## src/rtl/cache_fill_responder.sv

```systemverilog
// Cache line fill responder: fetches a 4x16-bit line critical-word-first and
// streams it to the cache, or performs a single byte-enabled word write.
module cache_fill_responder (
    input  logic        clk,
    input  logic        reset,
    input  logic        i_req,
    input  logic [31:0] i_req_addr,
    input  logic        i_req_rw,
    input  logic [15:0] i_req_wdata,
    input  logic        i_req_wrl,
    input  logic        i_req_wru,
    output logic        o_fill,
    output logic [15:0] o_rdata,
    output logic        o_wr_ack,
    output logic        o_busy,
    output logic        o_mem_req,
    output logic [31:0] o_mem_addr,
    output logic        o_mem_we,
    output logic [15:0] o_mem_wdata,
    output logic [1:0]  o_mem_bsel,
    input  logic [15:0] i_mem_rdata,
    input  logic        i_mem_ack
);

    typedef enum logic [2:0] {
        S_IDLE    = 3'd0,
        S_FETCH   = 3'd1,
        S_FILL    = 3'd2,
        S_STREAM  = 3'd3,
        S_WRITE   = 3'd4,
        S_RELEASE = 3'd5
    } state_t;

    state_t      r_state;
    state_t      w_state_nxt;
    logic [28:0] r_line;
    logic [28:0] w_line_nxt;
    logic [1:0]  r_idx;
    logic [1:0]  w_idx_nxt;
    logic [1:0]  r_cnt;
    logic [1:0]  w_cnt_nxt;
    logic [1:0]  r_scnt;
    logic [1:0]  w_scnt_nxt;
    logic [15:0] r_buf [0:3];
    logic        w_buf_we;
    logic [1:0]  w_word_k;
    logic [1:0]  w_slot_next;

    logic        r_fill,      w_fill_nxt;
    logic [15:0] r_rdata,     w_rdata_nxt;
    logic        r_wr_ack,    w_wr_ack_nxt;
    logic        r_busy,      w_busy_nxt;
    logic        r_mem_req,   w_mem_req_nxt;
    logic [31:0] r_mem_addr,  w_mem_addr_nxt;
    logic        r_mem_we,    w_mem_we_nxt;
    logic [15:0] r_mem_wdata, w_mem_wdata_nxt;
    logic [1:0]  r_mem_bsel,  w_mem_bsel_nxt;

    // Byte address bit 0 never reaches memory: accesses are word aligned.
    logic w_unused_addr0;
    assign w_unused_addr0 = i_req_addr[0];

    // Wrap-around word order within the line, critical word first.
    assign w_word_k    = r_idx + r_cnt + 2'd1;
    assign w_slot_next = r_scnt + 2'd1;

    // State register.
    always_ff @(posedge clk) begin
        if (!reset) begin
            r_state <= S_IDLE;
        end else begin
            r_state <= w_state_nxt;
        end
    end

    // Next-state and next-output decode; outputs are registered below.
    always_comb begin
        w_state_nxt     = r_state;
        w_line_nxt      = r_line;
        w_idx_nxt       = r_idx;
        w_cnt_nxt       = r_cnt;
        w_scnt_nxt      = r_scnt;
        w_buf_we        = 1'b0;
        w_fill_nxt      = 1'b0;
        w_wr_ack_nxt    = 1'b0;
        w_rdata_nxt     = r_rdata;
        w_mem_req_nxt   = r_mem_req;
        w_mem_addr_nxt  = r_mem_addr;
        w_mem_we_nxt    = r_mem_we;
        w_mem_wdata_nxt = r_mem_wdata;
        w_mem_bsel_nxt  = r_mem_bsel;
        case (r_state)
            S_IDLE: begin
                if (i_req) begin
                    w_line_nxt    = i_req_addr[31:3];
                    w_idx_nxt     = i_req_addr[2:1];
                    w_cnt_nxt     = 2'd0;
                    w_mem_req_nxt = 1'b1;
                    if (i_req_rw) begin
                        w_state_nxt    = S_FETCH;
                        w_mem_addr_nxt = {i_req_addr[31:3], i_req_addr[2:1], 1'b0};
                        w_mem_we_nxt   = 1'b0;
                        w_mem_bsel_nxt = 2'b11;
                    end else begin
                        w_state_nxt     = S_WRITE;
                        w_mem_addr_nxt  = {i_req_addr[31:1], 1'b0};
                        w_mem_we_nxt    = 1'b1;
                        w_mem_wdata_nxt = i_req_wdata;
                        w_mem_bsel_nxt  = {i_req_wru, i_req_wrl};
                    end
                end else begin
                    w_state_nxt = S_IDLE;
                end
            end
            S_FETCH: begin
                if (i_mem_ack) begin
                    w_buf_we = 1'b1;
                    if (r_cnt == 2'd3) begin
                        w_mem_req_nxt = 1'b0;
                        // A request withdrawn mid-burst is dropped once memory is quiet.
                        if (i_req) begin
                            w_state_nxt = S_FILL;
                            w_fill_nxt  = 1'b1;
                            w_rdata_nxt = r_buf[0];
                        end else begin
                            w_state_nxt = S_IDLE;
                        end
                    end else begin
                        w_cnt_nxt      = r_cnt + 2'd1;
                        w_mem_addr_nxt = {r_line, w_word_k, 1'b0};
                    end
                end else begin
                    w_state_nxt = S_FETCH;
                end
            end
            S_FILL: begin
                w_state_nxt = S_STREAM;
                w_scnt_nxt  = 2'd1;
                w_rdata_nxt = r_buf[1];
            end
            S_STREAM: begin
                if (r_scnt == 2'd3) begin
                    w_state_nxt = S_RELEASE;
                end else begin
                    w_scnt_nxt  = w_slot_next;
                    w_rdata_nxt = r_buf[w_slot_next];
                end
            end
            S_WRITE: begin
                if (i_mem_ack) begin
                    w_state_nxt    = S_RELEASE;
                    w_mem_req_nxt  = 1'b0;
                    w_mem_we_nxt   = 1'b0;
                    w_mem_bsel_nxt = 2'b11;
                    w_wr_ack_nxt   = 1'b1;
                end else begin
                    w_state_nxt = S_WRITE;
                end
            end
            S_RELEASE: begin
                if (!i_req) begin
                    w_state_nxt = S_IDLE;
                end else begin
                    w_state_nxt = S_RELEASE;
                end
            end
            default: begin
                w_state_nxt    = S_IDLE;
                w_mem_req_nxt  = 1'b0;
                w_mem_we_nxt   = 1'b0;
                w_mem_bsel_nxt = 2'b11;
            end
        endcase
        w_busy_nxt = (w_state_nxt != S_IDLE);
    end

    // Datapath, line buffer and registered outputs.
    always_ff @(posedge clk) begin
        if (!reset) begin
            r_line      <= 29'd0;
            r_idx       <= 2'd0;
            r_cnt       <= 2'd0;
            r_scnt      <= 2'd0;
            r_buf[0]    <= 16'd0;
            r_buf[1]    <= 16'd0;
            r_buf[2]    <= 16'd0;
            r_buf[3]    <= 16'd0;
            r_fill      <= 1'b0;
            r_rdata     <= 16'd0;
            r_wr_ack    <= 1'b0;
            r_busy      <= 1'b0;
            r_mem_req   <= 1'b0;
            r_mem_addr  <= 32'd0;
            r_mem_we    <= 1'b0;
            r_mem_wdata <= 16'd0;
            r_mem_bsel  <= 2'b11;
        end else begin
            r_line      <= w_line_nxt;
            r_idx       <= w_idx_nxt;
            r_cnt       <= w_cnt_nxt;
            r_scnt      <= w_scnt_nxt;
            if (w_buf_we) begin
                r_buf[r_cnt] <= i_mem_rdata;
            end
            r_fill      <= w_fill_nxt;
            r_rdata     <= w_rdata_nxt;
            r_wr_ack    <= w_wr_ack_nxt;
            r_busy      <= w_busy_nxt;
            r_mem_req   <= w_mem_req_nxt;
            r_mem_addr  <= w_mem_addr_nxt;
            r_mem_we    <= w_mem_we_nxt;
            r_mem_wdata <= w_mem_wdata_nxt;
            r_mem_bsel  <= w_mem_bsel_nxt;
        end
    end

    assign o_fill      = r_fill;
    assign o_rdata     = r_rdata;
    assign o_wr_ack    = r_wr_ack;
    assign o_busy      = r_busy;
    assign o_mem_req   = r_mem_req;
    assign o_mem_addr  = r_mem_addr;
    assign o_mem_we    = r_mem_we;
    assign o_mem_wdata = r_mem_wdata;
    assign o_mem_bsel  = r_mem_bsel;

endmodule

```

## config.mk

```make
export PLATFORM = asap7
export DESIGN_NAME = cache_fill_responder
export DESIGN_NICKNAME = d
export VERILOG_FILES = /design/src/rtl/cache_fill_responder.sv
export SDC_FILE = /design/constraint.sdc
export NUM_CORES = 1
export LEC_CHECK = 0
export ABC_AREA = 1
export BUFFER_PORTS_ARGS = -buffer_cell BUFx3_ASAP7_75t_R
export CAP_MARGIN = 20
export CORE_ASPECT_RATIO = 0.7
export CORE_MARGIN = 1
export CORE_UTILIZATION = 40
export CORNER = TC
export DETAILED_ROUTE_END_ITERATION = 8
export SETUP_SLACK_MARGIN = 15.0
export SYNTH_ARGS = -nofsm -noshare
export SYNTH_HDL_FRONTEND = slang
export SYNTH_SLANG_ARGS = --single-unit
export TNS_END_PERCENT = 10
```

## constraint.sdc

```tcl
# times in ps, capacitances in fF
create_clock -name clk -period 615 [get_ports clk]
set_input_delay 92.25 -clock clk [delete_from_list [all_inputs] [get_ports clk]]
set_output_delay 92.25 -clock clk [all_outputs]
set_load 5 [all_outputs]
```

Word level (Yosys, flattened, before mapping)
Memories as Yosys holds them, arrays and structs flattened.
Index checks and enable logic that the tools add are counted.
{"block": "word_totals", "memories": 1, "reg_bits": 109, "romBits": 0, "word_cells": 99, "out_inout_bits": 71, "ram_bits": 64, "inputBits": 71, "latchBits": 0}
{"memory": "r_buf", "depth": 4, "word_bits": 16, "read_ports": 3, "rd_clocked_by_memory_dff": 0, "wr": 4, "line": "44", "text": "logic [15:0] r_buf [0:3];"}
{"block": "classes", "n_eq_ne": 14, "bitwise_logic": 3, "n_lt_le_gt_ge": 0, "n_shift": 0, "n_mux": 46, "n_mul": 0, "n_div": 0, "add_sub_neg": 4, "n_reduce_logical": 17}
{"operator": "32-bit two-way mux", "count": 3}
{"operator": "16-bit two-way mux", "count": 5}
{"operator": "32-bit one-hot mux with 2 select lines", "count": 1}
{"operator": "16-bit one-hot mux with 3 select lines", "count": 1}
{"operator": "2-bit two-way mux", "count": 9}
{"operator": "3-bit two-way mux", "count": 6}
{"operator": "3-bit one-hot mux with 6 select lines", "count": 1}
{"operator": "16-bit OR reduction", "count": 1}
{"operator": "1-bit two-way mux", "count": 15}
{"operator": "2-bit != test (second input constant)", "count": 7}
{"operator": "5-bit AND reduction", "count": 2}
{"operator": "2-bit one-hot mux with 2 select lines", "count": 2}
{"operator": "4-bit AND reduction", "count": 2}
{"operator": "2-bit by 1-bit adder with 2-bit output (second input constant)", "count": 3}
{"operator": "3-bit by 2-bit == test with 1-bit output (second input constant)", "count": 2}
{"operator": "3-bit == test (second input constant)", "count": 2}
{"operator": "2-bit one-hot mux with 3 select lines", "count": 1}
{"operator": "2-bit AND reduction", "count": 3}
{"operator": "3-bit AND reduction", "count": 2}
{"operator": "3-bit nonzero test", "count": 2}
{"operator": "2-bit == test (second input constant)", "count": 2}
{"operator": "1-bit one-hot mux with 4 select lines", "count": 1}
{"operator": "2-bit nonzero test", "count": 2}
{"operator": "4-bit OR reduction", "count": 1}
{"operator": "other kinds (6)", "count": 8}

Longest topological paths before layout
{"block": "depth", "ltp_word": 7, "mapped_depth": 10, "mapped_depth_nobuf": 8}

Worst setup path before layout
Ideal clock, no wire load.
{"block": "synth_path", "path_type": "input-to-reg", "start": "input port reset", "end": "memory r_buf[1][10]", "path_buffers": 2, "setup_ps": 21.5, "path_stages": 6, "path_slack_ps": 333.0, "arrival_time_ps": 260.5, "cell_sequence": "BUFx2 INVx1 AOI21x1 BUFx3 NAND2x1 OAI21x1"}
{"element": "from (decl)", "line": "5", "text": "input logic reset,"}
{"element": "to (decl)", "line": "44"}

Final worst setup path
{"block": "layout_path", "start": "register r_state[2]", "end": "register r_mem_addr[16], in the netlist o_mem_addr[16]"}
{"block": "layout_between", "elab_chain_len": 3, "word_cells_on_any_way": 8, "cone_classes": "eq/ne (4); mux (1); reduce/logical (3)"}
{"element": "from (decl)", "line": "34", "text": "state_t r_state;"}
{"element": "from (signal assigned)", "line": "72", "text": "r_state <= w_state_nxt;"}
{"element": "3-bit by 1-bit == test with 1-bit output / 3-bit zero test (equally long branches)", "line": "92", "text": "case (r_state)"}
{"element": "2-bit != test (no source line) / 2-bit nonzero test (equally long branches)"}
{"element": "4-bit AND reduction (no source line)"}
{"element": "to (signal assigned)", "line": "210", "text": "r_mem_addr <= w_mem_addr_nxt;"}
{"element": "to (decl)", "line": "54", "text": "logic [31:0] r_mem_addr, w_mem_addr_nxt;"}
Several ways; a longest one is shown, not always the timed one.
A chain may end at the register's enable or synchronous reset.

==> flow_metrics.tcl <==
set metrics [dict create \
    grt_pass1_wl_um 4240 \
    syn_avg_cell_area_um2 0.137 \
    numCtsBuffers 17 \
    preCtsSetupSlack_ps 210 \
    detailedRoute.firstIterationViolations 126 \
    final_net_count 1150 \
    finalMaxSlewViolations 0 \
    starting_utilization_of_the_core_area 0.407 \
    global_route.usage.total 0.0818 \
    postSynthCellCount 981 \
    cts_buffer_depth 2 \
    timing.hold.worst.class "in -> reg" \
    slew_headroom 0.189 \
    htree_levels 4 \
    ant_nets 0 \
    gp_congestion 0.544 \
    crit_fanout 55 \
    fin_area_um2 151 \
    total_negative_slack_ps 0 \
    crit_chain "NAND3x2 > BUFx3 > NAND2x1 > OAI21x1 > NAND3x1 > AOI21x1" \
    critPathTopFamily "simple AND/OR/NAND/NOR gates" \
    via_count_of_the_first_global_routing_pass 7959 \
    dp_hpwl_um 1810 \
    floorplan.die.height_um 17.3 \
    postCtsHoldBufs 0 \
    synth_cell_types 34 \
    ir_worst_vdd_uv 3380 \
    clock_sinks 172 \
    clk_pin_slew_worst_paths_ps 14 \
    finalCritPeriodShare 0.662 \
    synthesis.nets 1052 \
    post-cts-setup-buffer-count 0 \
    min-delay-start "i_req_wdata[13]" \
    timing_worst_slew_pin_value_ps 260 \
    worstSkewPairLatency_ps 82 \
    crit_path_end_kind "register" \
    critical_path_arrival_ps 466 \
    num_antenna_cells 0 \
    timing.max_cap.violations 0 \
    most-common-layout-cells "DFFHQNx1_ASAP7_75t_R (172), BUFx3_ASAP7_75t_R (153), OAI21x1_ASAP7_75t_R (136)" \
    layout_commonest_cell "DFFHQNx1_ASAP7_75t_R" \
    ys.warnings.count 1 \
    reg_to_reg_critical_path_startpoint "r_state[2]$_SDFF_PN0_" \
    overflow 0 \
    cts_tree "built" \
    detailroute.via_count 8599 \
    crit_start "r_state[2]$_SDFF_PN0_" \
    fin_worst_hold_slack_ps 31.7 \
    placementRows 56 \
    buffer_ports.inserted 139 \
    data_required_time_of_the_worst_path_ps 674 \
    io_pins 142 \
    maximum_number_of_pins_on_one_net_before_global_route_repair 68 \
    slack_of_the_critical_path_ps 208 \
    critPathMaxStageDelay_ps 96 \
    timing.final.crit_period_ps 407 \
    postCtsResizedCells 0 \
    timing.setup.critical_path_class "reg -> reg" \
    critPathLaunchType "register" \
    firstDrtPassIters 4 \
    layout-area-overhead-vs-synth_pct 12.3 \
    status "finished, final reports clean" \
    drc 0 \
    cts_root_buf "BUFx8_ASAP7_75t_R" \
    critical_path.n_buffers_inverters 1 \
    post_route_cells_drive_above_1_share 0.236 \
    p_per_area_nw_per_um2 6100 \
    dpl-instance-area_um2 144 \
    routed_wl_um 2750 \
    clock.fmax_mhz 2460 \
    synth_seq_area_share 0.374 \
    routed_via_density 7.15 \
    rsz0062_at_grt "no" \
    cellLeakagePower_nw 132 \
    post_drt_wl_per_cell_um 2.29 \
    design.die.area_um2 414 \
    core_area_um2 330 \
    final_hold_viol_count 0 \
    synth-seq-cells 172 \
    netlist_area_um2 134 \
    setup_viol 0 \
    die-width_um 23.9 \
    critical_path.slowest_cell "DFFHQNx1_ASAP7_75t_R" \
    finClkSkew_ps 9.35 \
]
registers in the layout, summed over array words and instances, names as in the netlist, 2 cells and up:
signal,count
o_mem_bsel,2
o_mem_wdata,16
r_buf,64
r_scnt,2
r_cnt,2
o_rdata,16
r_line,29
r_idx,2
r_state,3
o_mem_addr,31
cell type report:
class                      instances  area [um^2]
clock buffer                      24         6.21
clock inverter                     7        0.846
fill                            1689          179
inverter                         118         5.44
multi-input combinational        615         71.1
sequential                       172         50.2
tap                              112         3.27
tie                                1       0.0437
timing repair buffer             154         13.5
worst paths after layout:
path,to,slack [ps],depth (start not counted)
max,o_mem_addr[16]$_SDFFE_PN0P_,208,6
min,o_mem_wdata[13]$_SDFFE_PN0P_,32,3
min reg2reg,o_mem_wdata[4]$_SDFFE_PN0P_,53,1
max reg2reg,o_mem_addr[16]$_SDFFE_PN0P_,208,6
synth_stat cells (all sizes together):
library cell  number  area (um^2)
AND2               5        0.496
AND4               1        0.102
AO21              20         1.75
AOI21             73         8.51
AOI211             2        0.350
BUF               75         7.39
DFFHQN           172         50.2
INV              118         5.42
NAND2            103         9.42
NAND3             35         5.74
NOR2             107         10.1
NOR3              44         7.06
OA21               5        0.510
OA211             31         3.62
OAI21            136         15.9
OAI22             46         6.71
OR3                2        0.175
OR4                1        0.102
TIELO              1       0.0437
XNOR2              1        0.160
XOR2               3        0.481
kinds of logic (layout without fill, tap and decap cells):
group	after synthesis	after routing	share of synthesized area
AO/OA/AOI/OAI	313	313	0.278
AND/OR/NAND/NOR	298	298	0.247
buffers and inverters	193	303	0.0956
flip-flops	172	172	0.374
XOR/XNOR	4	4	0.00478
other	1	1	0.000326
worst min-delay path: stages:
cell	delay (ps)
BUFx3_ASAP7_75t_R	14
OAI21x1_ASAP7_75t_R	11
AOI21x1_ASAP7_75t_R	9
through the flow:
stage | std cells | util | power, W
floorplan | 981 | - | 0.000539
global placement | 1171 | 0.435 | 0.000570
detailed placement | 1172 | 0.435 | 0.000571
CTS | 1203 | 0.457 | 0.000926
global route | 1203 | 0.457 | 0.000944
finish | 1203 | 0.457 | 0.000919
where the power goes:
part	internal (W)	switching, W	total [W]
Combinational	0.0000646	0.000117	0.000182
Sequential	0.000364	0.0000139	0.000378
Clock	0.000215	0.000143	0.000358
Total	0.000644	0.000275	0.000919
layer usage:
metal  global-route usage  vias to the layer above  wire (um)
M5                 0.0192                        0         78
M1                      -                     3430          -
M7                      0                        -          0
M2                  0.208                     4675       1230
M3                  0.139                      401       1180
M4                 0.0392                       93        264
M6                      0                        0          0
No activity file was read; power rests on OpenSTA's default activity.
